### src/rtl/updi_cs_poller_pkg.sv
// Shared UPDI definitions: instruction opcodes, control/status register addresses,
// and the result codes and states of the CS-register polling sequencer.
package updi_cs_poller_pkg;

    typedef enum logic [2:0] {
        UPDI_LDS    = 3'd0,
        UPDI_STS    = 3'd1,
        UPDI_LD     = 3'd2,
        UPDI_ST     = 3'd3,
        UPDI_LDCS   = 3'd4,
        UPDI_STCS   = 3'd5,
        UPDI_KEY    = 3'd6,
        UPDI_REPEAT = 3'd7
    } updi_instruction;

    localparam logic [3:0] UPDI_CS_STATUSA        = 4'h0;
    localparam logic [3:0] UPDI_CS_ASI_KEY_STATUS = 4'h7;
    localparam logic [3:0] UPDI_CS_ASI_SYS_STATUS = 4'hB;

    typedef enum logic [1:0] {
        CS_POLL_MATCH     = 2'd0,
        CS_POLL_EXHAUSTED = 2'd1,
        CS_POLL_TIMEOUT   = 2'd2,
        CS_POLL_ACK_ERR   = 2'd3
    } cs_poll_result_e;

    typedef enum logic [3:0] {
        ST_IDLE,
        ST_DRAIN,
        ST_SEND,
        ST_RX_START,
        ST_WAIT_DATA,
        ST_CAPTURE,
        ST_CHECK,
        ST_DELAY,
        ST_FINISH
    } cs_poll_state_e;

endpackage

### src/rtl/updi_cs_poller.sv
// Repeatedly issues LDCS through the UPDI interface until the masked value matches,
// the poll limit runs out, the response times out, or the interface reports an ACK error.
module updi_cs_poller
    import updi_cs_poller_pkg::*;
#(
    parameter int DATA_ADDR_BITS = 6,
    parameter int POLL_INTERVAL  = 1024,
    parameter int RESP_TIMEOUT   = 65536,
    parameter int MAX_POLLS      = 255
) (
    input  logic                      clk,
    input  logic                      rst,
    input  logic                      start,
    input  logic [3:0]                cs_addr,
    input  logic [7:0]                mask,
    input  logic [7:0]                expected,
    output logic                      busy,
    output logic                      done,
    output logic [1:0]                result,
    output logic [7:0]                last_value,
    output logic [7:0]                poll_count,
    output logic                      instr_converter_en,
    output updi_instruction           instruction,
    output logic [3:0]                instr_cs_addr,
    output logic                      tx_start,
    input  logic                      tx_ready,
    output logic [DATA_ADDR_BITS-1:0] rx_n_bytes,
    output logic                      rx_start,
    input  logic                      rx_ready,
    input  logic                      ack_error,
    input  logic [7:0]                rx_fifo_data,
    output logic                      rx_fifo_rd_en,
    input  logic                      rx_fifo_empty
);

    localparam int TO_W = $clog2(RESP_TIMEOUT) + 1;
    localparam int IV_W = $clog2(POLL_INTERVAL) + 1;

    cs_poll_state_e  r_state, w_state_next;
    cs_poll_result_e r_result, w_result_val;
    logic [3:0]      r_cs_addr;
    logic [7:0]      r_mask, r_expected, r_last_value, r_poll_count;
    logic [TO_W-1:0] r_to_cnt, w_to_next;
    logic [IV_W-1:0] r_iv_cnt;
    logic            w_latch, w_poll_inc, w_to_clr, w_iv_load, w_capture, w_set_result;

    assign w_to_next = r_to_cnt + TO_W'(1);

    always_comb begin
        w_state_next       = r_state;
        w_result_val       = CS_POLL_MATCH;
        w_set_result       = 1'b0;
        w_latch            = 1'b0;
        w_poll_inc         = 1'b0;
        w_to_clr           = 1'b0;
        w_iv_load          = 1'b0;
        w_capture          = 1'b0;
        busy               = (r_state != ST_IDLE);
        done               = 1'b0;
        instr_converter_en = 1'b0;
        tx_start           = 1'b0;
        rx_start           = 1'b0;
        rx_fifo_rd_en      = 1'b0;

        case (r_state)
            ST_IDLE: begin
                if (start) begin
                    w_latch      = 1'b1;
                    w_state_next = ST_DRAIN;
                end
            end
            ST_DRAIN: begin
                // Stale bytes from earlier operations must not be mistaken for our reply.
                if (!rx_fifo_empty) rx_fifo_rd_en = 1'b1;
                else                w_state_next  = ST_SEND;
            end
            ST_SEND: begin
                instr_converter_en = 1'b1;
                if (tx_ready) begin
                    tx_start     = 1'b1;
                    w_poll_inc   = 1'b1;
                    w_state_next = ST_RX_START;
                end
            end
            ST_RX_START: begin
                if (rx_ready) begin
                    rx_start     = 1'b1;
                    w_to_clr     = 1'b1;
                    w_state_next = ST_WAIT_DATA;
                end
            end
            ST_WAIT_DATA: begin
                if (!rx_fifo_empty) begin
                    rx_fifo_rd_en = 1'b1;
                    w_state_next  = ST_CAPTURE;
                end else if (w_to_next == TO_W'(RESP_TIMEOUT - 1)) begin
                    w_set_result = 1'b1;
                    w_result_val = CS_POLL_TIMEOUT;
                    w_state_next = ST_FINISH;
                end
            end
            ST_CAPTURE: begin
                w_capture    = 1'b1;
                w_state_next = ST_CHECK;
            end
            ST_CHECK: begin
                if ((r_last_value & r_mask) == r_expected) begin
                    w_set_result = 1'b1;
                    w_result_val = CS_POLL_MATCH;
                    w_state_next = ST_FINISH;
                end else if (r_poll_count == 8'(MAX_POLLS)) begin
                    w_set_result = 1'b1;
                    w_result_val = CS_POLL_EXHAUSTED;
                    w_state_next = ST_FINISH;
                end else begin
                    w_iv_load    = 1'b1;
                    w_state_next = ST_DELAY;
                end
            end
            ST_DELAY: begin
                if (r_iv_cnt == '0) w_state_next = ST_SEND;
            end
            ST_FINISH: begin
                done         = 1'b1;
                w_state_next = ST_IDLE;
            end
            default: w_state_next = ST_IDLE;
        endcase

        // An ACK failure aborts the run and suppresses every side effect of this cycle.
        if (ack_error && (r_state != ST_IDLE) && (r_state != ST_FINISH)) begin
            w_state_next  = ST_FINISH;
            w_set_result  = 1'b1;
            w_result_val  = CS_POLL_ACK_ERR;
            tx_start      = 1'b0;
            rx_start      = 1'b0;
            rx_fifo_rd_en = 1'b0;
            w_poll_inc    = 1'b0;
            w_to_clr      = 1'b0;
            w_iv_load     = 1'b0;
            w_capture     = 1'b0;
        end
    end

    always_ff @(posedge clk) begin
        if (rst) begin
            r_state      <= ST_IDLE;
            r_result     <= CS_POLL_MATCH;
            r_cs_addr    <= '0;
            r_mask       <= '0;
            r_expected   <= '0;
            r_last_value <= '0;
            r_poll_count <= '0;
            r_to_cnt     <= '0;
            r_iv_cnt     <= '0;
        end else begin
            r_state <= w_state_next;
            if (w_latch) begin
                r_cs_addr    <= cs_addr;
                r_mask       <= mask;
                r_expected   <= expected;
                r_poll_count <= '0;
            end
            if (w_poll_inc)                     r_poll_count <= r_poll_count + 8'd1;
            if (w_to_clr)                       r_to_cnt     <= '0;
            else if (r_state == ST_WAIT_DATA)   r_to_cnt     <= w_to_next;
            if (w_iv_load)                      r_iv_cnt     <= IV_W'(POLL_INTERVAL - 1);
            else if (r_state == ST_DELAY && r_iv_cnt != '0)
                                                r_iv_cnt     <= r_iv_cnt - IV_W'(1);
            if (w_capture)                      r_last_value <= rx_fifo_data;
            if (w_set_result)                   r_result     <= w_result_val;
        end
    end

    assign result        = r_result;
    assign last_value    = r_last_value;
    assign poll_count    = r_poll_count;
    assign instruction   = UPDI_LDCS;
    assign instr_cs_addr = r_cs_addr;
    assign rx_n_bytes    = DATA_ADDR_BITS'(1);

endmodule

### config.mk
export PLATFORM = ihp-sg13g2
export DESIGN_NAME = updi_cs_poller
export DESIGN_NICKNAME = d
export VERILOG_FILES = /design/src/rtl/updi_cs_poller_pkg.sv /design/src/rtl/updi_cs_poller.sv
export SDC_FILE = /design/constraint.sdc
export NUM_CORES = 1
export LEC_CHECK = 0
export BUFFER_PORTS_ARGS = -buffer_cell sg13g2_buf_2
export CORE_MARGIN = 20
export CORE_UTILIZATION = 45
export CTS_CLUSTER_SIZE = 7
export DETAILED_ROUTE_END_ITERATION = 10
export GPL_TIMING_DRIVEN = 0
export PLACE_DENSITY_LB_ADDON = 0.08
export SLEW_MARGIN = 25
export SYNTH_ARGS = -nofsm -noshare
export SYNTH_HDL_FRONTEND = slang
export SYNTH_SLANG_ARGS = --single-unit
### constraint.sdc
create_clock -name clk -period 1.7 [get_ports clk]
set_clock_uncertainty 0.15 [all_clocks]
set_input_delay 0.085 -clock clk [delete_from_list [all_inputs] [get_ports clk]]
set_output_delay 0.085 -clock clk [all_outputs]
set_load 0.05 [all_outputs]
==> results of run 1 <==
==> logic make-up (layout without fill, tap and decap cells) <==
family,after synthesis,in the layout
buf+inv,37,183
other cells,2,79
flops,70,70
compound gates,65,65
simple gates,193,193
xor+xnor,34,34
mux,10,10
==> worst max-delay path by stage <==
| stage | end | slack (ns) | startpoint | cells past startpoint |
|---|---|---|---|---|
| floorplan | r_iv_cnt[0]$_SDFFE_PP0P_ | 0.17 | poll_count[0]$_SDFFE_PP0P_ | 7 |
| global placement | poll_count[5]$_SDFFE_PP0P_ | -0.008 | r_state[0]$_SDFFE_PP0P_ | 10 |
| detailed placement | poll_count[6]$_SDFFE_PP0P_ | -0.14 | r_state[0]$_SDFFE_PP0P_ | 11 |
| CTS | r_to_cnt[12]$_SDFFE_PP0P_ | 0.001 | r_state[0]$_SDFFE_PP0P_ | 9 |
| global route | r_iv_cnt[2]$_SDFFE_PP0P_ | -0.03 | r_state[1]$_SDFFE_PP0P_ | 11 |
| finish | r_iv_cnt[8]$_SDFFE_PP0P_ | 0.06 | r_state[1]$_SDFFE_PP0P_ | 11 |
==> per-stage QoR <==
| stage | std cells | setup TNS [ns] | cell area [um2] | power [uW] | hold WS (ns) |
|---|---|---|---|---|---|
| after floorplan | 488 | 0 | 7280 | 2980 | 0.0408 |
| after global placement | 549 | -0.0182 | 7830 | 3180 | 0.107 |
| final | 634 | 0 | 9100 | 4510 | 0.0958 |
| after CTS | 623 | 0 | 8930 | 4470 | 0.0173 |
| after global routing | 634 | -0.275 | 9100 | 4690 | 0.101 |
| after detailed placement | 563 | -1.21 | 7930 | 3200 | 0.110 |
==> sequential cells by signal, summed over array words and instances (netlist names) <==
| name | cells |
|---|---|
| r_iv_cnt | 11 |
| r_state | 4 |
| r_expected | 8 |
| r_mask | 8 |
| r_to_cnt | 17 |
| last_value | 8 |
| poll_count | 8 |
| instr_cs_addr | 4 |
| result | 2 |
==> power groups by stage <==
stage          registers, uW  clock network [uW]  logic [uW]
4_1_cts                 2450                1230         787
2_1_floorplan           2520                   0         463
3_3_place_gp            2470                   0         704
5_1_grt                 2460                1290         933
6_report                2450                1200         860
3_5_place_dp            2480                   0         729
==> final cells by class <==
class                           instances  share of cell area
Sequential cell                        70               0.377
Multi-Input combinational cell        302               0.328
Timing Repair Buffer                  119               0.148
Tie cell                               79              0.0630
Clock buffer                           17              0.0431
Buffer                                 29              0.0297
Inverter                                8             0.00618
Clock inverter                         10             0.00598
==> worst max-delay path: cells and delay by family (launching register included) <==
family / cells / cell delay [ns]
buf+inv: 7 / 0.74
simple gates: 2 / 0.23
compound gates: 2 / 0.19
flops: 1 / 0.18
==> synthesized netlist by cell type, types with 2 or more instances <==
library cell and count:
xor2_1 11, inv_1 7, buf_1 23, nand2b_1 4, o21ai_1 11, and4_1 4, nand2_1 76, buf_8 2
nor2b_1 8, nand3_1 11, nor2_1 35, and3_1 4, nor4_1 8, a221oi_1 2, or2_1 3, buf_2 2
xnor2_1 23, dfrbpq_1 70, buf_4 2, nand4_1 5, a21oi_1 50, mux2_1 9, nand3b_1 6, nor3_1 9
and2_1 15
==> per-layer routing <==
layer | wire [um] | up-vias | share of wire | GRT usage
Metal1 | - | 1786 | - | -
Metal2 | 7010 | 1468 | 0.53 | 0.169
Metal3 | 6070 | 49 | 0.46 | 0.115
Metal5 | 0 | - | 0 | 0
Metal4 | 160 | 0 | 0.012 | 0
==> what timing repair did <==
action,CTS,global route
setup buffers,2,10
gates resized for setup,6,15
pin swaps,4,5
hold buffers,31,1
gates cloned,0,0
endpoints found under the hold margin,37,1
endpoints found under the setup margin,38,35
==> summary.md, run 1 <==
| Metric | Value |
|---|---|
| Crit-path cells | `buf_8 -> buf_8 -> or2_1 -> buf_8 -> o21ai_1 -> buf_1 -> buf_1 -> nand3_1 -> buf_1 -> buf_2 -> a21oi_1` |
| CP Class | `register to register` |
| Area of the multi-input gates | `2980 um2` |
| Gr ovfl total | `0` |
| I/O pins | `72` |
| Pre-CTS setup slack | `-0.143 ns` |
| R2R Path Start | `r_state[1]$_SDFFE_PP0P_` |
| Post-synthesis mux area share | `0.0300` |
| Gate count of the mapped netlist | `roughly 400` |
| Internal power | `~3500 uW` |
| Crit. End Element | `register` |
| Layout Nets | `~660` |
| Setup slack after layout | `0.0621 ns` |
| DIE AREA | `approximately 26,000 um2` |
| Crit-path max cell delay | `roughly 0.18 ns` |
| Post-DRT Antenna Nets | `0` |
| Share of Yosys cell area claimed by the top area cell type | `0.511` |
| R2r worst-path depth | `11` |
| Max-fanout violation count | `1` |
| Number of distinct library cells after synthesis | `36` |
| Largest family of logic cells by synthesized area | `simple AND/OR/NAND/NOR gates` |
| Synth area leaders | `dfrbpq_1 51%, nand2_1 8.2%, a21oi_1 6.8%` |
| Fin crit share | `0.963` |
| Psw | `1010 uW` |
| Die H | `approximately 160 um` |
| Num CTS Buffers | `17` |
| Power density over the cells | `roughly 500 nW/um2` |
| CORE AREA | `14,300 um2` |
| Failing checks | `fanout limit` |
| Leading area contributor after synthesis | `dfrbpq_1` |
| Clk Latency, worst-skew pair | `around 0.34 ns` |
| Layout area overhead | `35.6%` |
| PortBufs | `61` |
| Post-synthesis simple-gate area fraction | `0.247` |
| Starting density of the core | `0.470` |
| First-pass iteration count of the detailed router | `4` |
| Post-synthesis compound-gate area fraction | `0.0903` |
| Synth Warn # | `1` |
| Hold Path End | `r_state[2]$_SDFFE_PP0P_` |
| Fin. max-slew vios | `0` |
| Commonest non-fill, non-tap cell in the layout | `nand2_1` |
| Prevailing post-synth register cell | `dfrbpq_1` |
| Sequential Power Share | `0.544` |
| Min Tclk post-route | `roughly 1.6 ns` |
| Final WL | `between 10,000 and 15,000 um` |
| Hold path startpoint | `rx_ready` |
| DRC viols | `0` |
| Area occupied by registers | `around 3400 um2` |
| Maximum vdd drop | `approximately 7.5 mV` |
| WL per Instance | `20.9 um` |
| Row count | `31` |
| Clk slew on worst S/H paths | `around 0.03 ns` |
| Combinational power share | `0.191` |
| Worst Hold Class | `primary input to register` |
| Initial antenna violation count | `0` |
| Clock share of power | `0.266` |
| CP max stage cell | `dfrbpq_1` |
| Worst Max-Slew Pin Slew | `between 0.2 and 0.3 ns` |
| Vias in the first global route | `~3,300` |
| Tapcells | `0` |
| P_leak | `~0.38 uW` |
| Post-Syn Area per Cell | `approximately 16 um2` |
| Cells on Worst Hold Path | `6` |
| CTS Root Buffer Type | `buf_4` |
| Hpwl dp | `between 9000 and 10,000 um` |
| Fin util | `0.637` |
| CTS max path bufs | `2` |
| H-tree depth | `4` |
| Seq cells post-synth | `70` |
| Reg-to-reg critical path endpoint | `r_iv_cnt[8]$_SDFFE_PP0P_` |
| Mapped cell area | `6710 um2` |
| Setup Viol. Count Final | `0` |
| Vias | `roughly 3,300` |
| Die width | `about 160 um` |
| XOR/XNOR Fraction of Synth Area | `0.0735` |
| Max_slew headroom | `0.885` |
| Vias per inst | `approximately 5.2` |
| Outcome | `finished, violations left` |
| Gr usage total | `0.0695` |
| Register area share after synthesis | `0.511` |
| Reg2Reg Setup Slack | `0.06 ns` |
| Layout cell share with drive strength beyond 1 | `0.162` |
| Diode count | `0` |
| Net Sw Frac | `0.225` |
| Max_cap viols | `0` |
| Largest net degree at the start of global routing | `17` |
| Worst Setup Start Kind | `register` |
| Hold Vio Cnt, Final | `0` |
| Critical Path RT | `1.76 ns` |
| # fillers | `between 700 and 800` |
| Crit path DAT | `between 1.5 and 2 ns` |
| TritonCTS clock tree | `done` |
| Clock Sinks | `70` |
| Achievable frequency | `between 600 and 700 MHz` |
| Worst-path maximum fanout | `8` |
| GPL Wtd Cong | `roughly 0.53` |
| Commonest cells after routing, fill and taps aside | `75 x nand2_1, 72 x tiehi, 70 x dfrbpq_1, 68 x buf_2, 50 x a21oi_1` |
| First-pass GRT wire length | `20,600 um` |
| Initial DRC count | `between 100 and 150` |
Note: power is estimated with default switching activity, not from simulation.
==> inputs of run 2 (changes only) <==
--- a/config.mk
+++ b/config.mk
@@ -11,7 +11,9 @@
 export CTS_CLUSTER_SIZE = 7
 export DETAILED_ROUTE_END_ITERATION = 10
 export GPL_TIMING_DRIVEN = 0
+export MAX_ROUTING_LAYER = Metal4
 export PLACE_DENSITY_LB_ADDON = 0.08
+export REMOVE_ABC_BUFFERS = 1
 export SLEW_MARGIN = 25
 export SYNTH_ARGS = -nofsm -noshare
 export SYNTH_HDL_FRONTEND = slang
==> summary.md, run 2 (synthesized netlist as in run 1, its figures left out) <==
| Metric | Value |
|---|---|
| TritonCTS clock tree | `done` |
| CP bufs+invs | `0 (-7)` |
| Critical Path RT | `1.76 ns (about the same)` |
| Layout Nets | `637 (-3.6%)` |
| Gr ovfl total | `0 (unchanged)` |
| Layout cell share with drive strength beyond 1 | `0.159 (-0.00344)` |
| Setup Viol. Count Final | `0 (unchanged)` |
| Die H | `162 um (unchanged)` |
| Clk slew on worst S/H paths | `0.03 ns (about the same)` |
| Die width | `162 um (unchanged)` |
| Min Tclk post-route | `1.58 ns (-0.0582 ns)` |
| Max_cap viols | `0 (unchanged)` |
| Top reg by flops | `r_to_cnt` |
| Crit-path cells | `nand4_1 -> nor4_1 -> a21oi_1 -> a221oi_1 -> mux2_1 -> o21ai_1` |
| DRT Metal2 WL | `6930 um (-1.2%)` |
| Initial antenna violation count | `0 (unchanged)` |
| RSZ-0062 raised after global routing | `no` |
| Vias in the first global route | `3,343 (+1.0%)` |
| Fin crit share | `0.929 (-0.0343)` |
| Diode count | `0 (unchanged)` |
| Crit-path max cell delay | `0.31 ns (+0.13 ns)` |
| Achievable frequency | `633 MHz (+3.7%)` |
| Layout area overhead | `31.3%` |
| Num CTS Buffers | `17 (unchanged)` |
| Initial DRC count | `119 (-6.3%)` |
| Starting density of the core | `0.470 (unchanged)` |
| Gr usage total | `0.0936 (+0.0241)` |
| Outcome | `finished, violations left` |
| H-tree depth | `4 (unchanged)` |
| Cell family with most CP delay | `simple AND/OR/NAND/NOR gates` |
| DRC viols | `0 (unchanged)` |
| Hold Vio Cnt, Final | `0 (unchanged)` |
| PortBufs | `62 (+1.6%)` |
| Largest net degree at the start of global routing | `17 (unchanged)` |
| Worst Max-Slew Pin Slew | `0.299 ns (+0.0110 ns)` |
| Vias per inst | `5.12 (-1.8%)` |
| CP Class | `register to register` |
| Final Cell Area | `8820 um2 (-3.1%)` |
| Fin. max-slew vios | `0 (unchanged)` |
| CP max stage cell | `nor4_1` |
| CTS max path bufs | `2 (unchanged)` |
| Max-fanout violation count | `1 (unchanged)` |
| I/O pins | `72 (unchanged)` |
| Hold slack | `0.0124 ns (-0.0834 ns)` |
| CORE AREA | `14,300 um2 (unchanged)` |
| P_leak | `0.392 uW (+3.7%)` |
| Max reg flops | `17 (unchanged)` |
| GPL Wtd Cong | `0.646 (+22%)` |
| Placed Cells | `542 (-3.7%)` |
| Post-DRT Antenna Nets | `0 (unchanged)` |
| Max_slew headroom | `0.881 (-0.00439)` |
| CTS Root Buffer Type | `buf_4` |
| Worst Setup Start Kind | `register` |
| First-pass iteration count of the detailed router | `4 (unchanged)` |
| Worst-path maximum fanout | `4 (-4)` |
| Commonest cells after routing, fill and taps aside | `76 x nand2_1, 72 x tiehi, 70 x dfrbpq_1, 69 x buf_2, 50 x a21oi_1` |
| Row count | `31 (unchanged)` |
| Placed instance area | `7730 um2 (-2.6%)` |
| Final WL | `12,800 um (-3.4%)` |
| DIE AREA | `26,300 um2 (unchanged)` |
| First-pass GRT wire length | `20,200 um (-2.2%)` |
| Failing checks | `fanout limit` |
| Hpwl dp | `9610 um (-3.2%)` |
| Clock Sinks | `70 (unchanged)` |
| Clk Latency, worst-skew pair | `0.33 ns (about the same)` |
| Maximum vdd drop | `8.73 mV (+16%)` |
| Tapcells | `0 (unchanged)` |
| Worst Hold Class | `primary input to register` |
| Vias | `3,121 (-5.5%)` |
| Metal3 wire length | `5760 um (-5.1%)` |
| Largest regs | `r_to_cnt x17, r_iv_cnt x11` |
| Crit path DAT | `1.64 ns (-0.06 ns)` |
| WL per Instance | `21.0 um (+0.39%)` |
| Metal4 wire length | `101 um (-37%)` |
| Final Instance Count excl. Fillers | `610 (-3.8%)` |
| Power density over the cells | `499 nW/um2 (+0.68%)` |
| Crit. End Element | `register` |
| Commonest non-fill, non-tap cell in the layout | `nand2_1` |
run 2: path summary, 6_finish.rpt:
path         slack, ns                             to  cells after the start                           from
max reg2reg       0.12        r_state[1]$_SDFFE_PP0P_                      6       r_to_cnt[6]$_SDFFE_PP0P_
min               0.01      r_to_cnt[12]$_SDFFE_PP0P_                      4                       rx_ready
min reg2reg       0.15  instr_cs_addr[2]$_SDFFE_PP0P_                      2  instr_cs_addr[2]$_SDFFE_PP0P_
max               0.12        r_state[1]$_SDFFE_PP0P_                      6       r_to_cnt[6]$_SDFFE_PP0P_
run 2: metal layers:
metal   vias to the layer above  share of wire  global-route usage
Metal5                        -              0                   -
Metal4                        0         0.0079                   0
Metal3                       33           0.45               0.109
Metal2                     1355           0.54               0.166
Metal1                     1733              -                   -
run 2: area by class of cell:
cell class / instances / area [um2]
Timing Repair Buffer: 124 / 1330
Clock buffer: 17 / 392
Clock inverter: 10 / 54.4
Fill cell: 746 / 5470
Sequential cell: 70 / 3430
Multi-Input combinational cell: 302 / 2990
Inverter: 8 / 49.0
Tie cell: 79 / 573
run 2: worst register-to-register path: cells and delay by family (launching register included):
kind               cells  stage delay [ns]
muxes                  1             0.21
AOI/OAI and AO/OA      3             0.39
DFF                    1             0.22
and+or+nand+nor        2             0.49
run 2: where the power goes:
part / internal [uW] / switching (uW)
Sequential: 2400 / 48.5
Combinational: 288 / 466
Clock: 726 / 466
Total: 3410 / 981
run 2: what timing repair did:
action                     CTS  global route
setup endpoints to repair   24            28
setup buffers                3             6
hold endpoints to repair    35             6
pin swaps                    2             2
resized for setup            3             8
hold buffers                32             1
run 2: stage by stage:
step / utilization / total power (uW) / setup TNS [ns] / setup slack (ns)
after floorplan: - / 2920 / -2.90 / -0.381
after CTS: 0.611 / 4410 / 0 / 0.00429
after global placement: 0.530 / 3110 / -5.84 / -0.226
after detailed placement: 0.541 / 3150 / -2.86 / -0.189
final: 0.617 / 4400 / 0 / 0.120
after global routing: 0.617 / 4570 / 0 / 0.00450
==> inputs of run 3 (changes only) <==
--- a/config.mk
+++ b/config.mk
@@ -10,7 +10,7 @@
 export CORE_UTILIZATION = 45
 export CTS_CLUSTER_SIZE = 7
 export DETAILED_ROUTE_END_ITERATION = 10
-export GPL_TIMING_DRIVEN = 0
+export GPL_TIMING_DRIVEN = 1
 export MAX_ROUTING_LAYER = Metal4
 export PLACE_DENSITY_LB_ADDON = 0.08
 export REMOVE_ABC_BUFFERS = 1
==> summary.md, run 3 (synthesized netlist as in run 1, its figures left out) <==
| Metric | Value |
|---|---|
| Outcome | `finished, violations left` |
| Failing checks | `fanout limit` |
| Tapcells | `0 (unchanged)` |
| PortBufs | `62 (unchanged)` |
| DIE AREA | `26,300 um2 (unchanged)` |
| Net Sw Frac | `0.222 (-0.000935)` |
| H-tree depth | `4 (unchanged)` |
| Metal4 wire length | `275 um (+170%)` |
| Die width | `162 um (unchanged)` |
| Critical Path RT | `1.46 ns (-0.30 ns)` |
| Psw | `972 uW (-0.87%)` |
| Clk slew on worst S/H paths | `0.03 ns (about the same)` |
| Layout area overhead | `30.4%` |
| R2R Path Start | `r_to_cnt[6]$_SDFFE_PP0P_` |
| Max_slew headroom | `0.882 (+0.00159)` |
| Die H | `162 um (unchanged)` |
| Clk Latency, worst-skew pair | `0.33 ns (about the same)` |
| Sequential Power Share | `0.561 (+0.004)` |
| Hold Vio Cnt, Final | `0 (unchanged)` |
| Largest regs | `r_to_cnt x17, r_iv_cnt x11` |
| Initial antenna violation count | `0 (unchanged)` |
| Internal power | `3400 uW (-0.34%)` |
| GPL Wtd Cong | `0.643 (-0.45%)` |
| Min Tclk post-route | `1.57 ns (-0.0103 ns)` |
| Crit. End Element | `primary output` |
| # fillers | `784 (+5.1%)` |
| Num CTS Buffers | `17 (unchanged)` |
| CTS max path bufs | `2 (unchanged)` |
| Worst Max-Slew Pin Slew | `0.295 ns (-0.00399 ns)` |
| Commonest cells after routing, fill and taps aside | `76 x nand2_1, 72 x tiehi, 70 x dfrbpq_1, 64 x buf_2, 50 x a21oi_1` |
| CORE AREA | `14,300 um2 (unchanged)` |
| Row count | `31 (unchanged)` |
| Clock Sinks | `70 (unchanged)` |
| DRT Metal2 WL | `6900 um (-0.49%)` |
| Final WL | `12,800 um (+0.19%)` |
| TritonCTS clock tree | `done` |
| Post-DRT Antenna Nets | `0 (unchanged)` |
| Placed Cells | `547 (+0.92%)` |
| P_leak | `0.388 uW (-1.1%)` |
| CP max stage cell | `dfrbpq_1` |
| Worst Hold Class | `primary input to register` |
| Crit-path max cell delay | `0.21 ns (-0.10 ns)` |
| CP Class | `register to primary output` |
| Fin util | `0.613 (-0.00419)` |
| Fin. max-slew vios | `0 (unchanged)` |
| Vias per inst | `5.16 (+0.84%)` |
| Layout cell share with drive strength beyond 1 | `0.144 (-0.0145)` |
| Area of the multi-input gates | `2960 um2 (-0.85%)` |
| First-pass GRT wire length | `20,800 um (+3.1%)` |
| Gr usage total | `0.0973 (+0.00369)` |
| Max_cap viols | `0 (unchanged)` |
| Max-fanout violation count | `1 (unchanged)` |
| Achievable frequency | `637 MHz (+0.66%)` |
| Maximum vdd drop | `8.68 mV (-0.58%)` |
| First-pass iteration count of the detailed router | `4 (unchanged)` |
| WL per Instance | `21.0 um (+0.35%)` |
| Crit path DAT | `1.33 ns (-0.31 ns)` |
| Max reg flops | `17 (unchanged)` |
| Initial DRC count | `91 (-24%)` |
| Crit-path cells | `nand2b_1 -> nor3_1 -> nand3_1 -> buf_4 -> inv_4 -> buf_2` |
| Top reg by flops | `r_to_cnt` |
| Combinational power share | `0.167 (-0.005)` |
| Vias | `3,142 (+0.67%)` |
| Clock share of power | `0.273 (+0.002)` |
| Worst-path maximum fanout | `8 (+4)` |
| Vias in the first global route | `3,388 (+1.3%)` |
| Area occupied by registers | `3430 um2 (unchanged)` |
| Setup slack after layout | `0.131 ns (+0.0103 ns)` |
| Total power | `4380 uW (-0.46%)` |
| I/O pins | `72 (unchanged)` |
| Worst Setup Start Kind | `register` |
| Metal3 wire length | `5640 um (-2.0%)` |
| Fin crit share | `0.923 (-0.00605)` |
| Max Used Layer | `Metal4` |
| RSZ-0062 raised after global routing | `no` |
| Starting density of the core | `0.470 (unchanged)` |
| Final Instance Count excl. Fillers | `609 (-0.16%)` |
| Layout Nets | `636 (-0.16%)` |
| CTS Root Buffer Type | `buf_4` |
| Hpwl dp | `9710 um (+1.0%)` |
| DRC viols | `0 (unchanged)` |
| CP startpoint | `r_state[0]$_SDFFE_PP0P_` |
| Diode count | `0 (unchanged)` |
| Hold path startpoint | `tx_ready` |
| Largest net degree at the start of global routing | `17 (unchanged)` |
| Commonest non-fill, non-tap cell in the layout | `nand2_1` |
| Pre-CTS setup slack | `0.126 ns (+0.315 ns)` |
| Gr ovfl total | `0 (unchanged)` |
| Setup Viol. Count Final | `0 (unchanged)` |
| Power density over the cells | `500 nW/um2 (+0.22%)` |
[run 3: metal layers]
metal	vias up	track usage
Metal1	1741	-
Metal2	1354	0.180
Metal3	47	0.108
Metal4	0	0
Metal5	-	-
[run 3: critical path: cells and delay by family (launching register included)]
kind                   cells  cell delay [ns]
buffers and inverters      3             0.33
AND/OR/NAND/NOR            3             0.45
flip-flops                 1             0.21
[run 3: layout make-up]
cell class | instances | share of cell area
Clock inverter | 10 | 0.00622
Multi-Input combinational cell | 302 | 0.338
Inverter | 8 | 0.00559
Timing Repair Buffer | 123 | 0.148
Tie cell | 79 | 0.0655
Clock buffer | 17 | 0.0448
Sequential cell | 70 | 0.392
[run 3: repair_timing]
action                                  in CTS  in global routing
pin swaps                                    1                  2
hold buffers                                31                  0
endpoints found under the setup margin       1                  5
gates resized for setup                      1                  2
setup buffers                                1                  3
hold endpoints to repair                    34                  0
gates cloned                                 0                  0
[run 3: final timing paths]
check	to	cells after the start	slack [ns]
max	tx_start	6	0.13
min	poll_count[0]$_SDFFE_PP0P_	6	0.02
max reg2reg	r_state[1]$_SDFFE_PP0P_	6	0.16
min reg2reg	instr_cs_addr[2]$_SDFFE_PP0P_	2	0.15
[run 3: through the flow]
| stage | instance area [um2] | hold WS (ns) | TNS (ns) |
|---|---|---|---|
| final | 8760 | 0.0157 | 0 |
| after global routing | 8760 | 0.0331 | 0 |
| after CTS | 8730 | 0.0363 | 0 |
| after detailed placement | 7770 | 0.110 | 0 |
| after global placement | 7760 | 0.105 | 0 |
| after floorplan | 7010 | -0.0123 | -2.90 |
[run 3: power groups by stage]
stage | combinational, uW | clock (uW) | sequential, uW
detailed placement | 677 | 0 | 2480
global route | 804 | 1290 | 2460
global placement | 669 | 0 | 2470
finish | 729 | 1190 | 2450
floorplan | 385 | 0 | 2530
CTS | 726 | 1220 | 2450
